## src/rtl/i2s_pkg.sv

```systemverilog
// Shared constants and parameter legality checks for the I2S/TDM receiver.
// Ports: none (package).
package i2s_pkg;

  localparam int DEF_SLOT_BITS   = 32;
  localparam int DEF_SAMPLE_BITS = 24;
  localparam int DEF_CHANNELS    = 2;
  localparam int DEF_FIFO_DEPTH  = 4;

  function automatic bit slot_bits_ok(input int slot_bits);
    return (slot_bits >= 16) && (slot_bits <= 32);
  endfunction

  function automatic bit sample_bits_ok(input int sample_bits, input int slot_bits);
    return (sample_bits >= 8) && (sample_bits <= slot_bits);
  endfunction

  function automatic bit channels_ok(input int channels);
    return (channels == 2) || (channels == 4) || (channels == 8);
  endfunction

  function automatic bit fifo_depth_ok(input int depth);
    return (depth >= 2) && ((depth & (depth - 1)) == 0);
  endfunction

endpackage

```

## src/rtl/i2s_rx_fifo.sv

```systemverilog
// Synchronous sample FIFO with a valid/ready read side.
// Ports:
//   clk_in, rstn          clock, async active-low reset
//   push, push_data       write request and entry (written only if space or same-cycle pop)
//   full                  all DEPTH entries occupied
//   m_valid, m_ready      read handshake; an entry is popped when both are high
//   m_data                head entry (zero while empty)
module i2s_rx_fifo #(
  parameter int WIDTH = 8,
  parameter int DEPTH = 4
) (
  input  logic             clk_in,
  input  logic             rstn,
  input  logic             push,
  input  logic [WIDTH-1:0] push_data,
  output logic             full,
  output logic             m_valid,
  input  logic             m_ready,
  output logic [WIDTH-1:0] m_data
);

  localparam int AW = $clog2(DEPTH);

  logic [AW-1:0]    wr_q, wr_d;
  logic [AW-1:0]    rd_q, rd_d;
  logic [AW:0]      cnt_q, cnt_d;
  logic [WIDTH-1:0] mem_q [DEPTH];
  logic             pop;
  logic             wr_en;

  assign m_valid = (cnt_q != '0);
  assign full    = (cnt_q == (AW+1)'(DEPTH));
  assign pop     = m_valid & m_ready;
  // A pop in the same cycle frees the slot, so a push into a full FIFO still lands.
  assign wr_en   = push & (~full | pop);
  assign m_data  = m_valid ? mem_q[rd_q] : '0;

  always_comb begin
    wr_d  = wr_q;
    rd_d  = rd_q;
    cnt_d = cnt_q;
    if (wr_en) wr_d = wr_q + AW'(1);
    if (pop)   rd_d = rd_q + AW'(1);
    case ({wr_en, pop})
      2'b10:   cnt_d = cnt_q + (AW+1)'(1);
      2'b01:   cnt_d = cnt_q - (AW+1)'(1);
      default: cnt_d = cnt_q;
    endcase
  end

  always_ff @(posedge clk_in or negedge rstn) begin
    if (!rstn) begin
      wr_q  <= '0;
      rd_q  <= '0;
      cnt_q <= '0;
    end else begin
      wr_q  <= wr_d;
      rd_q  <= rd_d;
      cnt_q <= cnt_d;
    end
  end

  // Storage carries no reset; m_data is gated by m_valid so stale words never show.
  always_ff @(posedge clk_in) begin
    if (wr_en) mem_q[wr_q] <= push_data;
  end

endmodule

```

## src/rtl/i2s_rx_tdm.sv

```systemverilog
// I2S / TDM serial audio receiver (bit-clock master for word select).
// Deserialises SLOT_BITS-wide slots, keeps the top SAMPLE_BITS of each and
// queues {sample, slot} in a small FIFO read through a valid/ready port.
// Optional feature macro: I2S_RX_STATS_EN adds the drop_count output.
// Ports:
//   clk_in, rstn           bit clock, async active-low reset
//   enable                 run receiver; low holds the frame at its start
//   i2s_mclk               copy of clk_in
//   i2s_ws                 word select (2 ch) or one-bit frame sync (4/8 ch)
//   i2s_sd                 serial data, MSB first, one-bit delay
//   m_data, m_chan         sample and its slot index
//   m_valid, m_ready       output handshake
//   overflow, clr_ovf      sticky drop flag and its clear
//   drop_count             (I2S_RX_STATS_EN only) saturating drop counter
module i2s_rx_tdm
  import i2s_pkg::*;
#(
  parameter int SLOT_BITS   = DEF_SLOT_BITS,
  parameter int SAMPLE_BITS = DEF_SAMPLE_BITS,
  parameter int CHANNELS    = DEF_CHANNELS,
  parameter int FIFO_DEPTH  = DEF_FIFO_DEPTH
) (
  input  logic                        clk_in,
  input  logic                        rstn,
  input  logic                        enable,
  output logic                        i2s_mclk,
  output logic                        i2s_ws,
  input  logic                        i2s_sd,
  output logic [SAMPLE_BITS-1:0]      m_data,
  output logic [$clog2(CHANNELS)-1:0] m_chan,
  output logic                        m_valid,
  input  logic                        m_ready,
  output logic                        overflow,
  input  logic                        clr_ovf
`ifdef I2S_RX_STATS_EN
  ,output logic [15:0]                drop_count
`endif
);

  localparam int CHAN_W  = $clog2(CHANNELS);
  localparam int POS_W   = $clog2(SLOT_BITS);
  localparam int ENTRY_W = SAMPLE_BITS + CHAN_W;

  if (!slot_bits_ok(SLOT_BITS)) begin : g_bad_slot_bits
    $error("i2s_rx_tdm: SLOT_BITS must be 16..32");
  end
  if (!sample_bits_ok(SAMPLE_BITS, SLOT_BITS)) begin : g_bad_sample_bits
    $error("i2s_rx_tdm: SAMPLE_BITS must be 8..SLOT_BITS");
  end
  if (!channels_ok(CHANNELS)) begin : g_bad_channels
    $error("i2s_rx_tdm: CHANNELS must be 2, 4 or 8");
  end
  if (!fifo_depth_ok(FIFO_DEPTH)) begin : g_bad_depth
    $error("i2s_rx_tdm: FIFO_DEPTH must be a power of 2, >= 2");
  end

  // Frame count c is held as (slot_q, pos_q): c = slot_q*SLOT_BITS + pos_q.
  // CHANNELS is a power of two, so slot_q wraps on its own.
  logic [POS_W-1:0]     pos_q, pos_d;
  logic [CHAN_W-1:0]    slot_q, slot_d;
  logic [SLOT_BITS-2:0] sr_q, sr_d;
  logic                 first_q, first_d;
  logic                 overflow_q, overflow_d;

  logic [SLOT_BITS-1:0] slot_word;
  logic [CHAN_W-1:0]    done_slot;
  logic                 push;
  logic [ENTRY_W-1:0]   push_data;
  logic [ENTRY_W-1:0]   fifo_data;
  logic                 fifo_full;
  logic                 drop;
  logic                 ws_raw;

  // The bit arriving on this edge closes the slot when pos_q wraps to 0, so
  // the full slot word is the shift register plus the live input bit.
  assign slot_word = {sr_q, i2s_sd};
  assign done_slot = slot_q - CHAN_W'(1);
  assign push_data = {slot_word[SLOT_BITS-1 -: SAMPLE_BITS], done_slot};

  always_comb begin
    pos_d   = pos_q;
    slot_d  = slot_q;
    sr_d    = sr_q;
    first_d = first_q;
    push    = 1'b0;
    if (!enable) begin
      pos_d   = '0;
      slot_d  = '0;
      sr_d    = '0;
      first_d = 1'b1;
    end else begin
      sr_d = slot_word[SLOT_BITS-2:0];
      if (pos_q == POS_W'(SLOT_BITS - 1)) begin
        pos_d  = '0;
        slot_d = slot_q + CHAN_W'(1);
      end else begin
        pos_d = pos_q + POS_W'(1);
      end
      if (pos_q == '0) begin
        // The first c==0 edge after start closes a slot that was never fully heard.
        push = !(first_q && (slot_q == '0));
        if (slot_q == '0) first_d = 1'b0;
      end
    end
  end

  always_comb begin
    ws_raw = 1'b0;
    if (CHANNELS == 2) ws_raw = (slot_q != '0);
    else               ws_raw = (slot_q == CHAN_W'(CHANNELS - 1)) &&
                                (pos_q == POS_W'(SLOT_BITS - 1));
  end

  assign i2s_ws   = enable & ws_raw;
  assign i2s_mclk = clk_in;

  assign drop = push & fifo_full & ~(m_valid & m_ready);

  always_comb begin
    overflow_d = overflow_q;
    if (drop)         overflow_d = 1'b1;
    else if (clr_ovf) overflow_d = 1'b0;
  end

  always_ff @(posedge clk_in or negedge rstn) begin
    if (!rstn) begin
      pos_q      <= '0;
      slot_q     <= '0;
      sr_q       <= '0;
      first_q    <= 1'b1;
      overflow_q <= 1'b0;
    end else begin
      pos_q      <= pos_d;
      slot_q     <= slot_d;
      sr_q       <= sr_d;
      first_q    <= first_d;
      overflow_q <= overflow_d;
    end
  end

  assign overflow = overflow_q;

  i2s_rx_fifo #(
    .WIDTH (ENTRY_W),
    .DEPTH (FIFO_DEPTH)
  ) u_fifo (
    .clk_in    (clk_in),
    .rstn      (rstn),
    .push      (push),
    .push_data (push_data),
    .full      (fifo_full),
    .m_valid   (m_valid),
    .m_ready   (m_ready),
    .m_data    (fifo_data)
  );

  assign m_data = fifo_data[ENTRY_W-1 -: SAMPLE_BITS];
  assign m_chan = fifo_data[CHAN_W-1:0];

`ifdef I2S_RX_STATS_EN
  logic [15:0] drop_count_q, drop_count_d;

  // A drop coinciding with a clear restarts the count at one.
  always_comb begin
    drop_count_d = drop_count_q;
    if (drop) begin
      if (clr_ovf)                     drop_count_d = 16'd1;
      else if (drop_count_q != 16'hFFFF) drop_count_d = drop_count_q + 16'd1;
    end else if (clr_ovf) begin
      drop_count_d = '0;
    end
  end

  always_ff @(posedge clk_in or negedge rstn) begin
    if (!rstn) drop_count_q <= '0;
    else       drop_count_q <= drop_count_d;
  end

  assign drop_count = drop_count_q;
`endif

endmodule

```

## config.mk

```make
export PLATFORM = asap7
export DESIGN_NAME = i2s_rx_tdm
export DESIGN_NICKNAME = d
export VERILOG_FILES = /design/src/rtl/i2s_pkg.sv /design/src/rtl/i2s_rx_fifo.sv /design/src/rtl/i2s_rx_tdm.sv
export SDC_FILE = /design/constraint.sdc
export NUM_CORES = 1
export LEC_CHECK = 0
export ABC_CLOCK_PERIOD_IN_PS = 464
export BUFFER_PORTS_ARGS = -buffer_cell BUFx4_ASAP7_75t_R
export CAP_MARGIN = 20
export CORE_ASPECT_RATIO = 0.75
export CORE_MARGIN = 0.5
export CORE_UTILIZATION = 45
export CORNER = WC
export DETAILED_ROUTE_END_ITERATION = 6
export GPL_ROUTABILITY_DRIVEN = 1
export HOLD_SLACK_MARGIN = 2.0
export PLACE_DENSITY = 0.69
export SKIP_LAST_GASP = 1
export SLEW_MARGIN = 20
export SYNTH_ARGS = -nofsm -noshare
export SYNTH_HDL_FRONTEND = slang
export SYNTH_SLANG_ARGS = --single-unit
export TNS_END_PERCENT = 20
```

## constraint.sdc

```tcl
# times in ps, capacitances in fF
create_clock -name clk_in -period 464 [get_ports clk_in]
set_clock_uncertainty 20 [all_clocks]
set_input_delay 23.2 -clock clk_in [delete_from_list [all_inputs] [get_ports clk_in]]
set_output_delay 23.2 -clock clk_in [all_outputs]
set_load 5 [all_outputs]
```

==> results of run 1 <==
==> through the flow <==
step	setup WS, ps	total power, W	instance area (sq um)	hold slack [ps]	util
2_1_floorplan	52.5	0.00107	104	-39.6	-
3_3_place_gp	37.2	0.00120	106	39.3	0.470
3_5_place_dp	32.8	0.00121	106	39.3	0.470
4_1_cts	-41.8	0.00151	113	5.56	0.503
5_1_grt	-56.1	0.00155	113	4.58	0.504
6_report	-44.0	0.00150	113	5.58	0.504
==> cells in the final DEF, fill, tap and decap left out, drive strengths merged, types with 3 or more instances in the layout <==
cell	Yosys	final
NOR2	3	3
XNOR2	4	4
NAND2	55	55
AND3	6	6
DFFHQN	100	100
INV	90	99
OAI21	5	5
AND4	102	102
OR5	6	6
OA21	25	25
BUF	70	109
TIEHI	1	46
OR3	4	4
OA211	52	52
AOI21	101	101
DFFASRHQN	46	46
AND2	38	38
==> logic make-up after synthesis <==
kind of cell | count (synthesis) | share of synthesized area
AND/OR/NAND/NOR | 222 | 0.210
flip-flops | 146 | 0.457
buffers and inverters | 160 | 0.113
XOR/XNOR | 6 | 0.00944
AO/OA/AOI/OAI | 187 | 0.210
other | 1 | 0.000429
==> synth_stat cells <==
master and instances:
DFFHQNx1 100, OR5x1 6, AND5x1 1, NOR3x1 1, AND2x2 38, INVx2 2, AND4x1 102, NOR2x1 3
OA21x2 25, INVx1 88, DFFASRHQNx1 46, AO22x1 1, BUFx6f 2, OR4x1 2, OAI21x1 5, OA211x2 52
OR2x2 2, BUFx12f 11, BUFx2 41, TIEHIx1 1, XNOR2x2 4, AO21x1 2, OR3x1 4, NAND2x1 55
AOI21x1 101, XOR2x2 2, BUFx3 16, OA22x2 1, NAND3x1 2, AND3x1 6
==> final cells by class <==
class / instances / share of cell area
inverters: 90 / 0.0352
repair buffers: 85 / 0.0758
clock buffers: 24 / 0.0410
clock inverters: 9 / 0.00709
flip-flops and latches: 146 / 0.412
well taps: 96 / 0.0247
tie cells: 46 / 0.0178
multi-input cells: 415 / 0.387
==> state kept, by name, indices dropped and copies added, names as in the netlist <==
name	count
u_fifo.cnt_q	3
slot_q	1
u_fifo.mem_q	100
u_fifo.rd_q	2
u_fifo.wr_q	2
sr_q	31
first_q	1
overflow	1
pos_q	5
==> routing by layer <==
layer | routed length [um] | global-route usage
M2 | 809 | 0.228
M4 | 146 | 0.0236
M3 | 979 | 0.198
M6 | 0 | 0
M7 | 0 | 0
M5 | 27 | 0.0212
==> critical path, cell delays in order (launching register included) <==
cell,delay (ps)
DFFASRHQNx1,94
BUFx6f,42
BUFx12f,35
NAND2x1,18
OA211x2,56
OA21x2,40
BUFx4,48
==> power by group through the flow <==
stage,clock (W),combinational [W],sequential [W]
after floorplan,0.00000609,0.000517,0.000543
after CTS,0.000295,0.000667,0.000545
after global routing,0.000305,0.000697,0.000553
after detailed placement,0.00000742,0.000650,0.000556
final,0.000293,0.000666,0.000545
after global placement,0.00000742,0.000642,0.000553
==> final timing paths <==
path / from / end / slack, ps / depth (start not counted)
max: u_fifo.rd_q[0] / m_data[2] / -44 / 6
min: rstn / sr_q[2] / 6 / 6
max reg2reg: pos_q[3] / u_fifo.mem_q[1][19] / 15 / 5
min reg2reg: u_fifo.mem_q[1][11] / u_fifo.mem_q[1][11] / 58 / 1
max in group asynchronous: rstn / first_q / 333 / 6
min in group clk_in: i2s_sd / sr_q[0] / 21 / 6
==> what timing repair did <==
| item | in CTS | in global routing |
|---|---|---|
| setup buffers | 2 | 2 |
| hold buffers | 20 | 0 |
| endpoints found under the hold margin | 53 | 0 |
| endpoints found under the setup margin | 26 | 26 |
==> flow_summary.ini, run 1 <==
[worst_setup_path]
cp-start-kind = flip-flop
cp_max_fo = 24
cp_data_arrival_time_ps = 465
worstPathRequired_ps = 421
critPathKind = reg2out
cp-end-kind = output pin

[power_and_ir_drop]
intPower_w = 0.000949
switching_share = 0.369
peakVddDrop_v = 0.00329
pwr-share-clk = 0.195
power.switching_w = 0.000555
p_seq_frac = 0.362
power_leakage_nw = 1230
pwr-share-comb = 0.443
power_density_mw_per_mm2 = 13300

[outcome]
violations = setup timing
status = finished, violations left

[route]
firstDrtPassIters = 4
via_per_inst = 7.42
drtIter0Drc = 173
routedWlPerCell_um = 2.15
drcViolationCount = 0
routed-via-count = 6760
wirelength_mm = 1.96
ant_nets = 0

[timing]
worst_pin_slew_ps = 199
slew_headroom = 0.378
hold_violations = 0
finalSetupTns_ps = -956
final.period_utilization = 1.09
rsz0062_at_grt = true
fmax_ghz = 1.97
setup_ws_ps = -44.0
slew_violations = 0
finalSetupViolations = 25
finalCriticalPeriod_ps = 508

[layout]
fin_cells = 911
drive_gt1_frac = 0.301
syn2layout_area_growth_pct = 11.0
fillers = 1056
multi_input_area_sq_um = 43.8
insertedDiodeCount = 0
register_area_sq_um = 46.6
final_nets = 808

[die]
ioPinCount = 35
core_sq_um = 225
fp.dieW_um = 18.4
start_util = 0.454
die_h_um = 14.0
row_count = 48
die_area_sq_um = 258

[place]
place.gp.congestion = 0.522
hpwl_mm = 1.18
io_buffers = 34
place_inst = 855

[cts]
clk_pin_slew_worst_paths_ps = 25
cts_buffers = 17
htreeDepth = 4
cts_tree = done
clock-root-buffer = BUFx4
clock_latency_ps = 125
clockBufferDepth = 2

[synth]
synth-warning-count = 1
synth.distinct_cells = 30
yosysSeqAreaShare = 0.457
synth_top_cells_by_area = DFFHQNx1 29%, DFFASRHQNx1 17%, AOI21x1 12%, AND4x1 10%, OA211x2 6.0%
yosys.area.top_type = DFFHQNx1
synth_seq_cells = 146
syn_inst = 722
synth_top_cell_area_share = 0.286
synth.avg_cell_area_sq_um = 0.141
synth_area_sq_um = 102

[grt]
grt-ovfl-total = 0
grt_start_max_net_pins = 47
grt_pass1_vias = 6450
grt_pass1_wl_mm = 3.19
grt_usage = 0.0968

[hold_path]
hp-class = in2async

[run]
drv_cap = 0
No activity file was read; power rests on OpenSTA's default activity.
==> run 2: changes to the inputs <==
Settings changed: SKIP_LAST_GASP 1 to not set.
==> flow_summary.ini, run 2 (synthesis results as in run 1) <==
[power_and_ir_drop]
switching_share = 0.365
p_seq_frac = 0.349
intPower_w = 0.000991
pwr-share-clk = 0.187
power.switching_w = 0.000571
power_density_mw_per_mm2 = 13600
power_leakage_nw = 1270
pwr-share-comb = 0.464
peakVddDrop_v = 0.00338

[timing]
rsz0062_at_grt = true
hold_violations = 0
worst_pin_slew_ps = 200
slew_headroom = 0.374
setup_ws_ps = -35.2
final.period_utilization = 1.08
fmax_ghz = 2.00
finalSetupViolations = 25
slew_violations = 0
finalCriticalPeriod_ps = 499
hold_ws_ps = 6.11

[place]
hpwl_mm = 1.18
place_ws_ps = 32.8
place_inst = 855
io_buffers = 34
postPlaceCellArea_sq_um = 106
place.gp.congestion = 0.522

[cts]
clock-root-buffer = BUFx4
clock_latency_ps = 125
cts_tree = done
htreeDepth = 4
cts_buffers = 17
clk_pin_slew_worst_paths_ps = 25
clockBufferDepth = 2

[outcome]
violations = setup timing
status = finished, violations left

[layout]
utilization = 0.512
final_cell_mix = 102 x AND4x1, 101 x AOI21x1, 100 x DFFHQNx1, 88 x INVx1, 54 x NAND2x1
top_regs = u_fifo.mem_q (100), sr_q (31), pos_q (5)
drive_gt1_frac = 0.306
top_register = u_fifo.mem_q
final_nets = 814
fillers = 1041
design_area_sq_um = 115
syn2layout_area_growth_pct = 12.8
largest_register_ffs = 100
layout_commonest_cell = AND4x1
insertedDiodeCount = 0
fin_cells = 917

[grt]
grt_pass1_vias = 6462
grt_usage = 0.0969
grt-ovfl-total = 0
grt_pass1_wl_mm = 3.19
grt_start_max_net_pins = 47

[route]
routedWlPerCell_um = 2.17
routed-via-count = 6873
ant_nets = 0
drcViolationCount = 0
wirelength_mm = 1.99
drtIter0Drc = 141
via_per_inst = 7.50
firstDrtPassIters = 4

[worst_setup_path]
reg2reg_to = u_fifo.mem_q[1][19]
crit_buf_inv = 3
crit_cells = 6
crit_path_cell_trace = BUFx6f, BUFx3, NAND2x1, OA211x2, OA21x2, BUFx4
startpoint = u_fifo.rd_q[0]
cp-start-kind = flip-flop
critPathKind = reg2out
cp-end-kind = output pin
cp_data_arrival_time_ps = 456
r2r_start = pos_q[3]
cp_max_fo = 6
cpLargestDelayFamily = buffers and inverters
r2r_cells = 5
crit_path_top_delay_cell = DFFASRHQNx1
regToRegSetupSlack_ps = 13
worstPathRequired_ps = 421
setup.worst_path.end = m_data[6]
cpPeakStageDelay_ps = 93

[die]
start_util = 0.454
ioPinCount = 35
row_count = 48
core_sq_um = 225
die_h_um = 14.0
fp.dieW_um = 18.4
die_area_sq_um = 258

[run]
drv_cap = 0

[hold_path]
hp-class = in2async
[run 2: cell types whose count changed in the layout (fill, tap and decap cells not counted), sizes merged]
| cell | previous run | this run |
|---|---|---|
| INV | 99 | 100 |
| BUF | 109 | 114 |
[run 2: through the flow]
step | power, W | setup TNS, ps
floorplan | 0.00107 | 0
global placement | 0.00120 | 0
detailed placement | 0.00121 | 0
CTS | 0.00153 | -754
global route | 0.00161 | -1030
finish | 0.00156 | -681
[run 2: what timing repair did]
action,in CTS,in global routing
setup buffers,2,6
cloned,0,2
pin swaps,2,1
hold buffers,20,0
endpoints found under the setup margin,26,26
endpoints found under the hold margin,53,0
[run 2: worst min-delay path: stages]
cell	delay, ps
BUFx2	19
BUFx2	22
BUFx2	23
BUFx4	30
BUFx2	26
BUFx6f	55
[run 2: worst min-delay path by stage]
stage | from | to | slack, ps
after floorplan | rstn | first_q | -40
after global placement | clk_in | i2s_mclk | 39
after detailed placement | clk_in | i2s_mclk | 39
after CTS | rstn | sr_q[0] | 6
after global routing | rstn | sr_q[2] | 4
final | rstn | sr_q[0] | 6
[run 2: final cells by class]
| cell class | instances | area, sq um | share of cell area |
|---|---|---|---|
| timing repair buffer | 90 | 10.3 | 0.0894 |
| multi-input combinational | 415 | 43.8 | 0.381 |
| sequential | 146 | 46.6 | 0.405 |
| clock inverter | 9 | 0.802 | 0.00697 |
| tie | 46 | 2.01 | 0.0175 |
| clock buffer | 24 | 4.64 | 0.0403 |
| timing repair inverter | 1 | 0.0437 | 0.000380 |
| tap | 96 | 2.80 | 0.0243 |
| inverter | 90 | 3.99 | 0.0347 |
[run 2: power groups by stage]
stage	registers [W]	logic, W	clock network [W]
after floorplan	0.000543	0.000517	0.00000609
after global placement	0.000553	0.000642	0.00000742
after detailed placement	0.000556	0.000650	0.00000742
after CTS	0.000545	0.000693	0.000295
after global routing	0.000553	0.000756	0.000305
final	0.000546	0.000725	0.000293
[run 2: routing by layer]
layer  up-vias  wire [um]  GRT usage
M2        3877        827      0.228
M4          38        142     0.0244
M5           0         27     0.0212
M1        2625          -          -
M3         333        997      0.198
M6           0          0          0
M7           -          0          0
==> run 3: changes to the inputs <==
Settings changed: ABC_AREA set to 1.
==> flow_summary.ini, run 3 <==
[timing]
worst_pin_slew_ps = 160
hold_ws_ps = 6.13
hold_violations = 0
fmax_ghz = 2.05
slew_violations = 0
final.period_utilization = 1.05
finalCriticalPeriod_ps = 487
rsz0062_at_grt = true
setup_ws_ps = -22.7
finalSetupViolations = 42
slew_headroom = 0.501

[synth]
yosys.area.top_type = DFFHQNx1
synth_most_common_cell = NOR2x1
synth.avg_cell_area_sq_um = 0.143
synth_top_cells_by_area = DFFHQNx1 30%, DFFASRHQNx1 18%, NOR2x1 10%, AO21x1 9.5%, AO21x2 8.0%
yosys-top-cells-count = 110 x NOR2x1, 105 x AO21x1, 100 x DFFHQNx1
synth_seq_cells = 146
synth_area_sq_um = 96.2
synth-warning-count = 1
synth_top_cell_area_share = 0.303
async_flop_share = 0.315
syn_inst = 672
yosysSeqAreaShare = 0.484
ys.flop_type = DFFHQNx1
synth.distinct_cells = 26

[route]
ant_nets = 0
routed-via-count = 6146
wirelength_mm = 1.87
wl_m3_um = 904
wl_m2_um = 751
routedWlPerCell_um = 2.09
route.m4.wl_um = 182
drtIter0Drc = 113
firstDrtPassIters = 2
drcViolationCount = 0
via_per_inst = 6.88

[cts]
cts_tree = done
clock-root-buffer = BUFx4
htreeDepth = 4
clk_pin_slew_worst_paths_ps = 24
clockBufferDepth = 2
clock_latency_ps = 126
cts_buffers = 17

[layout]
layout_commonest_cell = NOR2x1
top_regs = u_fifo.mem_q (100), sr_q (31), pos_q (5)
insertedDiodeCount = 0
drive_gt1_frac = 0.286
top_register = u_fifo.mem_q
final_nets = 794
syn2layout_area_growth_pct = 17.8
largest_register_ffs = 100
final_cell_mix = 109 x NOR2x1, 105 x AO21x1, 100 x DFFHQNx1, 75 x AO21x2, 65 x INVx1

[worst_setup_path]
cpPeakStageDelay_ps = 90
cp_data_arrival_time_ps = 443
cp-start-kind = flip-flop
r2r_cells = 8
crit_buf_inv = 4
worstPathRequired_ps = 421
cp_max_fo = 7
crit_cells = 7
cpLargestDelayFamily = buffers and inverters
critPathKind = reg2out
cp-end-kind = output pin
crit_path_cell_trace = BUFx3, INVx6, BUFx12f, AO21x1, AO21x1, AOI21x1, BUFx6f
crit_top_cell = AO21x1
crit_path_top_delay_cell = DFFASRHQNx1

[die]
core_sq_um = 209
start_util = 0.461
ioPinCount = 35
die_area_sq_um = 244
fp.dieW_um = 17.9
row_count = 46
die_h_um = 13.7

[power_and_ir_drop]
p_total_w = 0.00157
power_density_mw_per_mm2 = 13800
power_leakage_nw = 1330
intPower_w = 0.00102
switching_share = 0.350
power.switching_w = 0.000548
pwr-share-comb = 0.486
p_seq_frac = 0.307
peakVddDrop_v = 0.00353
pwr-share-clk = 0.207

[outcome]
status = finished, violations left
violations = setup timing

[grt]
grt_usage = 0.0989
grt-ovfl-total = 0
grt_pass1_wl_mm = 3.00
grt_pass1_vias = 5956
grt_start_max_net_pins = 47

[hold_path]
hp-class = in2async

[place]
hpwl_mm = 1.08
place_ws_ps = 13.3
io_buffers = 34
place.gp.congestion = 0.533

[run]
drv_cap = 0
## run 3: cell types whose count changed after synthesis, moves of 25 or more
cell / change
AO21x1: +103
AND4x1: -102
AND2x2: -33
AOI21x1: -74
NAND2x1: -45
OA211x2: -52
OA21x2: -25
OAI21x1: +50
AO21x2: +75
NOR2x1: +107
## run 3: final timing paths
kind | startpoint | to | slack [ps]
setup / recovery | u_fifo.rd_q[1] | m_data[21] | -23
hold / removal | rstn | u_fifo.cnt_q[0] | 6
setup reg to reg | u_fifo.cnt_q[1] | u_fifo.mem_q[2][8] | -9
hold reg to reg | sr_q[3] | sr_q[4] | 57
max in group asynchronous | rstn | first_q | 333
min in group clk_in | m_ready | u_fifo.rd_q[1] | 10
## run 3: routing by layer
| metal | part of all wire | GRT usage | up-vias |
|---|---|---|---|
| M5 | 0.014 | 0.0240 | 0 |
| M4 | 0.098 | 0.0230 | 35 |
| M1 | - | - | 2371 |
| M7 | 0 | 0 | - |
| M3 | 0.48 | 0.197 | 330 |
| M6 | 0 | 0 | 0 |
| M2 | 0.40 | 0.237 | 3410 |
## run 3: metrics by stage
step | util | setup TNS (ps) | instance area, sq um | cells
5_1_grt | 0.543 | -1192 | 113 | 893
2_1_floorplan | - | 0 | 98.2 | 717
3_5_place_dp | 0.483 | 0 | 101 | 822
3_3_place_gp | 0.483 | 0 | 101 | 822
6_report | 0.543 | -440 | 113 | 893
4_1_cts | 0.540 | -337 | 113 | 891
## run 3: cell type report
type / instances / area (sq um)
inverter: 69 / 3.15
tap: 92 / 2.68
timing repair buffer: 96 / 12.0
sequential: 146 / 46.6
clock inverter: 10 / 0.962
fill: 962 / 95.3
clock buffer: 23 / 5.19
tie: 46 / 2.01
multi-input combinational: 411 / 40.7
## run 3: what timing repair did
action	4_1_cts	5_1_grt
setup buffers	8	0
cloned	8	2
hold endpoints to repair	71	0
hold buffers	21	0
pin swaps	3	5
endpoints found under the setup margin	26	96
## run 3: worst register-to-register path, delay by kind of cell (launching register included)
kind / cells / stage delay [ps]
and+or+nand+nor: 5 / 221
buffers and inverters: 2 / 80
DFF: 1 / 100
AOI/OAI and AO/OA: 1 / 30
## run 3: cells by family (layout without fill, tap and decap cells)
| group | after synthesis | after routing | share of synthesized area |
|---|---|---|---|
| xor+xnor | 5 | 5 | 0.00834 |
| compound gates | 263 | 263 | 0.276 |
| buf+inv | 114 | 198 | 0.0926 |
| flops | 146 | 146 | 0.484 |
| simple gates | 143 | 143 | 0.138 |
| other cells | 1 | 46 | 0.000455 |
## run 3: power groups by stage
stage | Sequential [W] | Combinational (W) | Clock [W]
2_1_floorplan | 0.000483 | 0.000510 | 0.00000609
3_3_place_gp | 0.000487 | 0.000627 | 0.00000742
3_5_place_dp | 0.000490 | 0.000633 | 0.00000742
4_1_cts | 0.000480 | 0.000756 | 0.000327
5_1_grt | 0.000486 | 0.000794 | 0.000337
6_report | 0.000480 | 0.000762 | 0.000325
